File: src/rtl/frame_sequencer.sv
// Frame sequencer: runs erase, wave, collision-check and ship-draw units in turn
// for each frame_tick, muxes their pixel ports, and tracks game-over/fault/overrun.
module frame_sequencer #(
  parameter int TIMEOUT = 4095
) (
  input  logic        clock,
  input  logic        reset,
  input  logic        frame_tick,
  input  logic        dir_in,
  input  logic [3:0]  unit_done,
  input  logic        collision_in,
  input  logic [31:0] src_x,
  input  logic [27:0] src_y,
  input  logic [11:0] src_colour,
  input  logic [3:0]  src_writeEn,
  output logic [3:0]  unit_start,
  output logic        shipDir,
  output logic [7:0]  x,
  output logic [6:0]  y,
  output logic [2:0]  colour,
  output logic        writeEn,
  output logic        busy,
  output logic        game_over,
  output logic        fault,
  output logic        overrun,
  output logic [2:0]  phase
);

  typedef enum logic [2:0] {
    S_IDLE  = 3'd0,
    S_ERASE = 3'd1,
    S_WAVE  = 3'd2,
    S_CHECK = 3'd3,
    S_DRAW  = 3'd4,
    S_OVER  = 3'd5
  } state_e;

  // Sub-steps: 0 = start pulse, 1 = guard, 2 = waiting for done, 3 = done seen.
  localparam logic [1:0]  STEP_START = 2'd0;
  localparam logic [1:0]  STEP_GUARD = 2'd1;
  localparam logic [1:0]  STEP_WAIT  = 2'd2;
  localparam logic [1:0]  STEP_DONE  = 2'd3;
  localparam logic [11:0] TIMEOUT_LAST = 12'(TIMEOUT - 1);

  state_e      state_q, state_d;
  logic [1:0]  step_q, step_d;
  logic [11:0] cnt_q, cnt_d;
  logic [3:0]  start_q, start_d;
  logic        dir_q, dir_d;
  logic        over_q, over_d;
  logic        fault_q, fault_d;
  logic        ovr_q, ovr_d;
  logic        coll_q, coll_d;
  logic        done_act;
  logic        in_phase;

  // Pixel port and done routing follow the active unit only.
  always_comb begin
    x        = '0;
    y        = '0;
    colour   = '0;
    writeEn  = 1'b0;
    done_act = 1'b0;
    in_phase = 1'b1;
    case (state_q)
      S_ERASE: begin
        x = src_x[7:0];   y = src_y[6:0];   colour = src_colour[2:0];
        writeEn = src_writeEn[0]; done_act = unit_done[0];
      end
      S_WAVE: begin
        x = src_x[15:8];  y = src_y[13:7];  colour = src_colour[5:3];
        writeEn = src_writeEn[1]; done_act = unit_done[1];
      end
      S_CHECK: begin
        x = src_x[23:16]; y = src_y[20:14]; colour = src_colour[8:6];
        writeEn = src_writeEn[2]; done_act = unit_done[2];
      end
      S_DRAW: begin
        x = src_x[31:24]; y = src_y[27:21]; colour = src_colour[11:9];
        writeEn = src_writeEn[3]; done_act = unit_done[3];
      end
      default: in_phase = 1'b0;
    endcase
  end

  always_comb begin
    state_d = state_q;
    step_d  = step_q;
    cnt_d   = cnt_q;
    start_d = '0;
    dir_d   = dir_q;
    over_d  = over_q;
    fault_d = fault_q;
    ovr_d   = ovr_q;
    coll_d  = coll_q;

    if (frame_tick && in_phase) ovr_d = 1'b1;

    if (state_q == S_IDLE) begin
      if (frame_tick && !over_q) begin
        state_d = S_ERASE;
        step_d  = STEP_START;
        cnt_d   = '0;
        start_d = 4'b0001;
        dir_d   = dir_in;
        coll_d  = 1'b0;
      end
    end else if (in_phase) begin
      cnt_d = cnt_q + 12'd1;
      if (state_q == S_CHECK && step_q[1] && collision_in) coll_d = 1'b1;
      case (step_q)
        STEP_START: step_d = STEP_GUARD;
        STEP_GUARD: step_d = STEP_WAIT;
        STEP_WAIT:  if (done_act) step_d = STEP_DONE;
        default: begin
          step_d = STEP_START;
          cnt_d  = '0;
          case (state_q)
            S_ERASE: begin state_d = S_WAVE; start_d = 4'b0010; end
            S_WAVE:  begin state_d = S_CHECK; start_d = 4'b0100; end
            S_CHECK: begin
              if (coll_q || collision_in) begin
                state_d = S_OVER;
                over_d  = 1'b1;
              end else begin
                state_d = S_DRAW;
                start_d = 4'b1000;
              end
            end
            default: state_d = S_IDLE;
          endcase
        end
      endcase
      // A phase that has not completed by its last allowed cycle abandons the frame.
      if (step_q != STEP_DONE && !(step_q == STEP_WAIT && done_act) && cnt_q == TIMEOUT_LAST) begin
        state_d = S_IDLE;
        step_d  = STEP_START;
        cnt_d   = '0;
        fault_d = 1'b1;
        coll_d  = 1'b0;
      end
    end
  end

  always_ff @(posedge clock) begin
    if (reset) begin
      state_q <= S_IDLE;
      step_q  <= '0;
      cnt_q   <= '0;
      start_q <= '0;
      dir_q   <= 1'b0;
      over_q  <= 1'b0;
      fault_q <= 1'b0;
      ovr_q   <= 1'b0;
      coll_q  <= 1'b0;
    end else begin
      state_q <= state_d;
      step_q  <= step_d;
      cnt_q   <= cnt_d;
      start_q <= start_d;
      dir_q   <= dir_d;
      over_q  <= over_d;
      fault_q <= fault_d;
      ovr_q   <= ovr_d;
      coll_q  <= coll_d;
    end
  end

  assign unit_start = start_q;
  assign shipDir    = dir_q;
  assign game_over  = over_q;
  assign fault      = fault_q;
  assign overrun    = ovr_q;
  assign phase      = state_q;
  assign busy       = in_phase;

endmodule

File: config.mk
export PLATFORM = asap7
export DESIGN_NAME = frame_sequencer
export DESIGN_NICKNAME = d
export VERILOG_FILES = /design/src/rtl/frame_sequencer.sv
export SDC_FILE = /design/constraint.sdc
export NUM_CORES = 1
export LEC_CHECK = 0
export ABC_AREA = 1
export ABC_CLOCK_PERIOD_IN_PS = 260
export BUFFER_PORTS_ARGS = -buffer_cell BUFx2_ASAP7_75t_R
export CAP_MARGIN = 0
export CORE_ASPECT_RATIO = 1.1
export CORE_MARGIN = 1
export CORE_UTILIZATION = 31
export CORNER = TC
export DETAILED_ROUTE_END_ITERATION = 10
export PLACE_DENSITY = 0.68
export SYNTH_ARGS = -nofsm -noshare
export SYNTH_HDL_FRONTEND = slang
export SYNTH_SLANG_ARGS = --single-unit
File: constraint.sdc
# times in ps, capacitances in fF
create_clock -name clock -period 260 [get_ports clock]
set_input_delay 13 -clock clock [delete_from_list [all_inputs] [get_ports clock]]
set_output_delay 13 -clock clock [all_outputs]
set_load 10 [all_outputs]
[Yosys cells after proc, flatten, opt, wreduce, memory -nomap -nowiden]
Cells that the tools add are included.
Cells by class
  add/sub/neg operators: 1
  equal/unequal tests: 11
  muxes and demuxes: 35
  bitwise logic cells: 2
  reductions and logical operators: 23
Operators with widths (count)
  $mux W12: 5
  $pmux W8 S4: 1
  $pmux W7 S4: 1
  $mux W4: 4
  $mux W3: 5
  $add A12 B1 Y12 const B: 1
  $eq A12 B12 Y1 const B: 1
  $pmux W3 S4: 1
  $pmux W4 S3: 1
  $reduce_and A3 Y1: 4
  $mux W2: 5
  $pmux W3 S3: 1
  $mux W1: 8
  $pmux W1 S4: 2
  $logic_and A1 B1 Y1: 7
  $eq A3 B2 Y1 const B: 2
  $pmux W2 S3: 1
  $reduce_and A5 Y1: 1
  $ne A4 B3 Y1 const B: 1
  $reduce_and A2 Y1: 2
  $reduce_or A4 Y1: 1
  $eq A3 B1 Y1 const B: 1
  $eq A3 B3 Y1 const B: 1
  $logic_not A3 Y1: 1
  12 further kinds: 14
Storage, ports and cells
  register bits after elaboration: 26
  input bits: 85
  output and inout port bits: 31

[Logic depth before layout (Yosys ltp)]
Gate-level depths: netlist of run 1.
  depth after elaboration: 9
  depth in mapped cells: 11

[Worst setup path before layout of run 1]
Ideal clock, no wire load.
  path type: flip-flop to flip-flop
  from: register state_q[1], in the netlist phase[1]
  to: register cnt_q[7]
  arrival time: 278.4 ps
  data required time: 241.0 ps
  slack: -37.4 ps
  cell stages (with the launch flop): 10
  buffers on the path: 1
  period minus slack after synthesis: 297.4 ps
  cell sequence: DFFHQNx1 -> BUFx6f -> NAND2x2 -> XOR2x2 -> INVx4 -> OAI21x1 -> NOR3x2 -> NAND2x1 -> XNOR2x2 -> NOR2x2
Between the ends
  elaborated cells on any way between the ends: 18
  classes of those cells: eq/ne: 5; mux: 5; reduce/logical: 8
RTL lines
  start, declared: RTL line 45  | state_e state_q, state_d;
  start signal, assigned: RTL line 157  | state_q <= state_d;
  $eq A3 B2 Y1 (tied with other cells): RTL line 65  | case (state_q)
  $reduce_or A4 Y1 (no line) *
  $mux W1 *: RTL line 65
  net busy: RTL line 22  | output logic busy,
  $reduce_bool A2 Y1 (no line) *
  $reduce_and A2 Y1 (no line) *
  end signal, assigned: RTL line 159  | cnt_q <= cnt_d;
  end, declared: RTL line 47  | logic [11:0] cnt_q, cnt_d;
The timed path passes the listed nets; every way through them passes the cells marked *. The select of a mux whose other input is x is not followed.
A chain may end at the register's enable or synchronous reset.

[Worst setup path in the final report of run 1]
  from: register state_q[1], in the netlist phase[1]
  to: output port x[6]
Between the ends
  cells in the longest elaborated chain, start to end: 2
  elaborated cells on any way between the ends: 5
  classes of those cells: eq/ne: 4; mux: 1
RTL lines
  $eq A3 B3 Y1 (tied with other cells): RTL line 65
  $pmux W8 S4 *: RTL line 65
  end, declared: RTL line 18  | output logic [7:0] x,
Mark *: on every way between the ends. The rest lies on a longest branch, timed or not.

==> results of run 1 <==
==> final timing paths <==
check / start / to / slack [ps] / cells past startpoint
max reg2reg: phase[1] / cnt_q[8] / -50 / 12
max: phase[1] / x[6] / -57 / 8
min: collision_in / unit_start[3] / 7 / 4
min reg2reg: coll_q / coll_q / 62 / 1
==> critical path, cell delays in order (launching register included) <==
cell and delay (ps):
DFFHQNx1 63, BUFx3 26, NAND2x2 14, BUFx6f 19, NOR2x2 13, BUFx6f 21, AO32x1 29, AO221x2 38
BUFx6f 24
==> repair_timing <==
action	in CTS	in global routing
setup buffers	12	4
hold endpoints to repair	6	0
resized for setup	95	12
pin swaps	35	20
setup endpoints to repair	41	41
hold buffers	7	0
cloned	4	0
==> flip-flops by register name, summed over array words and instances, names as in the netlist <==
signal / count
fault: 1
step_q: 2
game_over: 1
phase: 3
cnt_q: 12
shipDir: 1
overrun: 1
coll_q: 1
unit_start: 4
==> power by group <==
| group | internal (mW) | total (mW) | leakage (nW) | switching [mW] |
|---|---|---|---|---|
| sequential | 0.145 | 0.157 | 5.74 | 0.0126 |
| clock | 0.0137 | 0.0520 | 0.281 | 0.0383 |
| combinational | 0.466 | 0.979 | 46.0 | 0.513 |
| total | 0.624 | 1.19 | 52.0 | 0.564 |
==> routing by layer <==
metal  part of all wire, %  global-route usage, %  vias to the layer above
M2                      31                   14.5                     1487
M1                       -                      -                     1194
M6                       0                      0                        0
M4                      14                   4.31                       56
M5                     6.0                   2.59                        2
M3                      49                   15.6                      208
M7                       0                      0                        -
==> stage by stage <==
step / setup WS (ps) / setup TNS, ps / area [µm²]
final: -56.8 / -1740 / 50.3
after global routing: -67.4 / -2163 / 50.3
after CTS: -53.7 / -1566 / 49.0
after detailed placement: -16.0 / -363 / 43.9
after global placement: -11.2 / -246 / 43.9
after floorplan: -34.5 / -349 / 29.8
==> cells by family (layout without fill, tap and decap cells) <==
kind of cell | count (synthesis) | in the layout | synth area share, %
compound gates | 72 | 72 | 29.6
xor+xnor | 10 | 10 | 5.55
buf+inv | 48 | 229 | 10.1
flops | 26 | 26 | 25.8
simple gates | 79 | 79 | 29.0
==> cell type report <==
| class | instances | area (µm²) |
|---|---|---|
| sequential | 26 | 7.58 |
| inverter | 36 | 1.87 |
| clock inverter | 1 | 0.0729 |
| fill | 476 | 42.0 |
| tap | 74 | 2.16 |
| multi-input combinational | 161 | 20.1 |
| clock buffer | 3 | 0.219 |
| timing repair buffer | 189 | 18.2 |
==> cells in the final DEF (no fill, tap or decap), types with 7 or more instances in the layout <==
| master | synthesis | routed |
|---|---|---|
| DFFHQNx1 | 26 | 26 |
| BUFx2 | 8 | 106 |
| XOR2x2 | 7 | 7 |
| AO221x2 | 0 | 12 |
| BUFx6f | 1 | 49 |
| INVx1 | 29 | 29 |
| AOI21x1 | 12 | 12 |
| NOR2x1 | 17 | 14 |
| NOR2x2 | 10 | 13 |
| NAND2x1 | 18 | 15 |
| OAI21x1 | 11 | 11 |
| AO221x1 | 19 | 7 |
| BUFx3 | 1 | 35 |
| AO32x1 | 19 | 19 |
==> impl_metrics.ini, run 1 <==
[detailed_routing]
wl_m4_um = 118
wl_m3_um = 414
vias = 2947
dr.pass1.iters = 4
wl_m2_um = 266
wl_per_cell_um = 1.73
drt_iter0_markers = 53
drc = 0
ant_nets = 0
vias_per_cell = 6.01
drt-total-wl_um = 850

[die]
initial_core_util_pct = 31.9
num_io_pins = 116
die_y_um = 12.2
fp.dieW_um = 11.3
rows = 37
core_um2 = 92.2
die_area_um2 = 138

[logic_synthesis]
syn_avg_cell_area_um2 = 0.125
yosys.area.top_type_share_pct = 25.8
yosys_warnings = 1
synth_ff_type = DFFHQNx1
ys_seq_elements = 26
ys_types = 32
netlist_instances = 235
yosysMostFrequentCell = INVx1
yosys-top-cells-count = INVx1 (29), DFFHQNx1 (26), AO221x1 (19), AO32x1 (19), NAND2x1 (18)
synth_nets = 320
syn_area_um2 = 29.4
ys_async_sr_fraction_pct = 0
yosysTopAreaCell = DFFHQNx1
yosys-top-cells-area = DFFHQNx1 (26%), AO221x1 (9.4%), AO32x1 (7.5%)
ys_seq_area_share_pct = 25.8

[sta]
fin_skew_ps = 6.01
max_freq_mhz = 3160
fin_hold_ws_ps = 6.82
max_slew_margin_pct = 64.0
min_period_over_period_pct = 122
finalHoldViolCount = 0
period_minus_slack_ps = 317
tightest_slew_ps = 115
slew_violations = 0
rsz0062_at_grt = yes
setup_viol_count_final = 40
fin_ws_ps = -56.8

[layout]
final_nets = 502
fin_cells = 490
layout-drive-gt1-share_pct = 62.0
area_growth_pct = 71.0
n_antenna_cell = 0
fin_util_pct = 54.5

[global_routing]
grt.total_usage_pct = 7.58
grt_pass1_vias = 3031
grt_max_degree = 16
grt_overflow = 0
grt_pass1_wl_um = 1370

[cts]
clock_sinks = 26
clk_latency_ps = 54
cts_max_level = 1
cts.clk_slew.worst_paths_ps = 48
cts_buffers = 3
clockRootBuffer = BUFx2
cts_tree = done
ctsLongestPathBuffers = 2

[placed_design]
port_buffers = 115
dp_hpwl_um = 682
place.gp.congestion = 0.565
placed_cells = 460

[power_and_ir_drop]
ir_drop_mv = 5.63
pwr_density_cell_nw_per_um2 = 23600
power_mw = 1.19
p_leak_nw = 52.0

[worst_setup_path]
critPathCaptureType = primary output
arrival_ps = 304
crit_type = reg2out
worstPathRequired_ps = 247
crit_fanout = 5
cp-start-kind = register

[hold_path]
min_path_type = in2reg

[flow_run]
maxCapViolations = 0

[run_status]
violations = setup timing
status = complete, but fails checks
Power figures use the tool's default switching activity.
==> run 2, diff against run 1 <==
==> constraint.sdc (replaced) <==
# times in ps, capacitances in fF
create_clock -name clock -period 260 [get_ports clock]
set_input_delay 52 -clock clock [delete_from_list [all_inputs] [get_ports clock]]
set_output_delay 52 -clock clock [all_outputs]
set_load 10 [all_outputs]
==> run 2 against run 1 <==
Effect of this change:
- the flow still finishes with violations (setup timing)
- critical endpoint is now x[7]
- utilization down 1.5 points
- setup slack worse by 22 ps
- largest cell class unchanged
- design area down 2.7%
- sequential share of layout area up 0.45 points
- critical path type unchanged
==> impl_metrics.ini, run 2 (synthesis gave the netlist of run 1 again) <==
[sta]
tns_ps = -2423
min_period_over_period_pct = 130
max_slew_margin_pct = 79.1
max_freq_mhz = 2960
setup_viol_count_final = 42
rsz0062_at_grt = yes
fin_ws_ps = -78.4
period_minus_slack_ps = 338
finalHoldViolCount = 0
tightest_slew_ps = 66.9
fin_skew_ps = 5.31
slew_violations = 0

[cts]
clockRootBuffer = BUFx2
cts.clk_slew.worst_paths_ps = 46
cts_max_level = 1
cts_tree = done
ctsLongestPathBuffers = 2
cts_buffers = 3
cts-hold-fix-buffers = 0
clk_latency_ps = 52
clock_sinks = 26

[worst_setup_path]
r2r-start = phase[0]
cp-start-kind = register
crit_type = reg2out
worstReg2RegEnd = cnt_q[7]
arrival_ps = 286
worstPathRequired_ps = 208
crit_fanout = 5
critPathCaptureType = primary output
r2r_slack_ps = -57
reg2reg_depth = 10

[run_status]
violations = setup timing
status = complete, but fails checks

[die]
die_y_um = 12.2
initial_core_util_pct = 31.9
fp.dieW_um = 11.3
core_um2 = 92.2
rows = 37
die_area_um2 = 138
num_io_pins = 116

[layout]
n_antenna_cell = 0
fillers = 487
largest_register = cnt_q
final_nets = 486
mostFrequentLayoutCells = BUFx2 (95), BUFx6f (38), BUFx3 (36)
fin_area_um2 = 48.9
area_growth_pct = 66.4
layout-drive-gt1-share_pct = 61.5
fin_util_pct = 53.0
final_common_cell = BUFx2
largest_reg_flops = 12
fin_cells = 474

[global_routing]
grt_max_degree = 16
grt.total_usage_pct = 7.21
grt_pass1_wl_um = 1310
grt_pass1_vias = 2965
grt_overflow = 0

[hold_path]
whs_path_depth = 2
whs_endpoint = cnt_q[10]
hold_start = reset
min_path_type = in2reg

[placed_design]
port_buffers = 115
dp_hpwl_um = 692
place.gp.congestion = 0.566
place_area_um2 = 43.6
placed_cells = 456

[detailed_routing]
vias_per_cell = 6.04
ant_nets = 0
dr.pass1.iters = 4
wl_m3_um = 382
drt_iter0_markers = 66
drt-total-wl_um = 810
wl_m2_um = 262
wl_m4_um = 99
drc = 0
vias = 2864
wl_per_cell_um = 1.71

[power_and_ir_drop]
p_int_uw = 606
p_leak_nw = 50.8
switching_power_uw = 552
power_frac_comb_pct = 81.4
ir_drop_mv = 7.53
pwr_density_cell_nw_per_um2 = 23700
seqPwrFrac_pct = 13.8
power_mw = 1.16
p_clk_share_pct = 4.8
switching_share_pct = 47.6

[flow_run]
maxCapViolations = 0
==> run 2: changes by cell type in the layout (fill, tap and decap cells not counted), sizes merged <==
cell,before,now
BUF,192,176
NOR2,27,28
INV,37,36
==> run 2: layout make-up <==
class	instances	area [µm²]	share of cell area (%)
clock buffer	4	0.335	0.685
sequential	26	7.60	15.5
tap	74	2.16	4.41
timing repair buffer	172	17.0	34.7
inverter	36	1.91	3.90
multi-input combinational	162	20.0	40.8
==> run 2: critical path, cell delays in order (launching register included) <==
cell and delay [ps]:
DFFHQNx2 83, NAND2x2 34, NOR2x2 23, AO32x1 33, AO221x2 37, BUFx6f 23
==> run 2: timing repair <==
action | 4_1_cts | 5_1_grt
setup buffers | 10 | 3
resized for setup | 94 | 8
setup endpoints to repair | 41 | 44
cloned | 1 | 0
pin swaps | 15 | 19
==> run 2: how the worst max path moves through the flow <==
| stage | startpoint | slack [ps] | to |
|---|---|---|---|
| floorplan | phase[1] | -35 | cnt_q[7] |
| global placement | phase[0] | -35 | x[1] |
| detailed placement | phase[0] | -39 | x[1] |
| CTS | phase[0] | -81 | y[5] |
| global route | phase[1] | -88 | colour[2] |
| finish | phase[0] | -78 | x[7] |
==> run 2: layer usage <==
metal  global-route usage, %  share of wire [%]
M5                      3.29                8.0
M7                         0                  0
M6                         0                  0
M4                      3.33                 12
M3                      14.3                 47
M2                      14.5                 32
==> run 2: through the flow <==
step / hold slack (ps) / setup WS (ps)
final: 6.59 / -78.4
after global routing: 5.56 / -88.4
after CTS: 6.27 / -81.1
after detailed placement: 61.6 / -38.7
after global placement: 60.6 / -35.1
after floorplan: 46.7 / -35.3
==> run 2: power by group through the flow <==
stage / sequential, mW / clock (mW) / combinational [mW]
final: 0.160 / 0.0556 / 0.943
after CTS: 0.160 / 0.0562 / 0.908
after global routing: 0.161 / 0.0609 / 0.970
after floorplan: 0.164 / 0 / 0.546
after detailed placement: 0.165 / 0 / 0.748
after global placement: 0.164 / 0 / 0.744
==> run 3, diff against run 2 <==
- ABC_CLOCK_PERIOD_IN_PS: 260 -> 370
- PLACE_DENSITY: 0.68 -> 0.66
- SETUP_SLACK_MARGIN: not set -> 50.0
- clock period: 260 -> 370 ps (I/O delays scaled with it)
==> run 3 against run 2 <==
Effect of this change:
- the flow now finishes without violations
- clock skew shrank 0.56 ps
- via count shrank 3.5%
- die area is the same
- critical path type unchanged
- critical endpoint is now y[5]
- largest cell class unchanged
- highest routed layer unchanged
==> impl_metrics.ini, run 3 (synthesis gave the netlist of run 1 again) <==
[worst_setup_path]
crit_fanout = 10
r2r-start = phase[1]
crit_path_start = phase[1]
critPathCaptureType = primary output
crit_end = y[5]
arrival_ps = 285
reg2reg_depth = 10
r2r_slack_ps = 43
crit_type = reg2out
worstPathRequired_ps = 296
worstReg2RegEnd = cnt_q[7]
cp-start-kind = register

[cts]
cts_max_level = 1
cts_tree = done
cts-hold-fix-buffers = 0
clock_sinks = 26
clockRootBuffer = BUFx2
cts.clk_slew.worst_paths_ps = 46
cts_buffers = 3
ctsLongestPathBuffers = 2
clk_latency_ps = 51

[hold_path]
min_path_type = in2reg

[sta]
max_freq_mhz = 2780
fin_skew_ps = 4.75
rsz0062_at_grt = yes
min_period_over_period_pct = 97.1
tightest_slew_ps = 66.9
slew_violations = 0
tns_ps = 0
finalHoldViolCount = 0
max_slew_margin_pct = 79.1
fin_ws_ps = 10.8
period_minus_slack_ps = 359
setup_viol_count_final = 0

[run_status]
status = complete, no violations

[global_routing]
grt_pass1_vias = 2863
grt_pass1_wl_um = 1250
grt.total_usage_pct = 6.87
grt_max_degree = 19
grt_overflow = 0

[power_and_ir_drop]
seqPwrFrac_pct = 16.2
ir_drop_mv = 5.47
power_frac_comb_pct = 78.4
p_clk_share_pct = 5.5
p_leak_nw = 42.5
pwr_density_cell_nw_per_um2 = 15900
p_int_uw = 347
switching_power_uw = 366
switching_share_pct = 51.3

[placed_design]
port_buffers = 115
post-place-ws_ps = 12.6
dp_hpwl_um = 612
place.gp.congestion = 0.576

[layout]
layout-drive-gt1-share_pct = 56.6
final_nets = 459
largest_reg_flops = 12
mostFrequentLayoutCells = BUFx2 (98), INVx1 (29), BUFx6f (25)
largest_register = cnt_q
final_common_cell = BUFx2
area_growth_pct = 52.4
n_antenna_cell = 0

[die]
fp.dieW_um = 11.3
core_um2 = 92.2
die_y_um = 12.2
num_io_pins = 116
die_area_um2 = 138
initial_core_util_pct = 31.9
rows = 37

[detailed_routing]
top_layer = M5
wl_m4_um = 116
ant_nets = 0
drc = 0
wl_per_cell_um = 1.75
wl_m3_um = 338
drt-total-wl_um = 783
vias = 2765
dr.pass1.iters = 4
wl_m2_um = 269
vias_per_cell = 6.19
drt_iter0_markers = 74

[flow_run]
maxCapViolations = 0
-- run 3: cell types whose count changed in the layout (fill, tap and decap cells not counted), moves of 2 or more --
cell     previous run  this run
BUFx12f             6         1
AO221x1             0         7
AO221x2            19        12
BUFx6f             38        25
NOR3x2              1         3
INVx5               2         0
BUFx2              95        98
NAND3x1             4         6
NAND3x2             2         0
BUFx3              36        24
-- run 3: worst min path at each step --
stage / endpoint / slack, ps / depth (start not counted) / from
2_1_floorplan: coll_q / 56 / 1 / coll_q
3_3_place_gp: coll_q / 59 / 1 / coll_q
3_5_place_dp: coll_q / 59 / 1 / coll_q
4_1_cts: cnt_q[10] / 29 / 2 / reset
5_1_grt: cnt_q[10] / 26 / 2 / reset
6_report: cnt_q[10] / 29 / 2 / reset
-- run 3: cell type report --
| type | instances | area [µm²] |
|---|---|---|
| Clock buffer | 4 | 0.335 |
| Fill cell | 471 | 47.4 |
| Inverter | 36 | 1.85 |
| Multi-Input combinational cell | 162 | 19.9 |
| Sequential cell | 26 | 7.61 |
| Tap cell | 74 | 2.16 |
| Timing Repair Buffer | 145 | 12.9 |
-- run 3: power by group through the flow --
stage	logic [mW]	clock network, mW	registers, mW
after global placement	0.431	0	0.122
after floorplan	0.369	0	0.115
after global routing	0.576	0.0419	0.116
after CTS	0.500	0.0397	0.115
after detailed placement	0.431	0	0.123
final	0.559	0.0392	0.115
-- run 3: stage by stage --
| step | cell area [µm²] | hold WS, ps | utilization, % | cells | power, mW |
|---|---|---|---|---|---|
| after floorplan | 29.7 | 55.7 | - | 235 | 0.484 |
| after global placement | 39.6 | 58.7 | 42.9 | 418 | 0.553 |
| after detailed placement | 39.6 | 58.6 | 42.9 | 418 | 0.554 |
| after CTS | 42.8 | 28.6 | 46.4 | 440 | 0.654 |
| after global routing | 44.8 | 26.3 | 48.6 | 447 | 0.734 |
| final | 44.8 | 29.0 | 48.6 | 447 | 0.713 |
-- run 3: repair_timing --
action | in CTS | in global routing
gates cloned | 1 | 0
endpoints found under the setup margin | 35 | 27
setup buffers | 17 | 7
gates resized for setup | 36 | 46
pin swaps | 5 | 7
-- run 3: layer usage --
layer / GRT usage (%) / up-vias
M1: - / 1109
M2: 13.7 / 1408
M3: 13.0 / 192
M4: 4.52 / 56
M5: 2.68 / 0
M6: 0 / 0
M7: 0 / -
-- run 3: critical path: stages, from the launching register on --
cell      delay [ps]
DFFHQNx2          83
NAND2x2           27
NOR2x2            23
AO32x1            36
AO221x2           38
BUFx6f            24
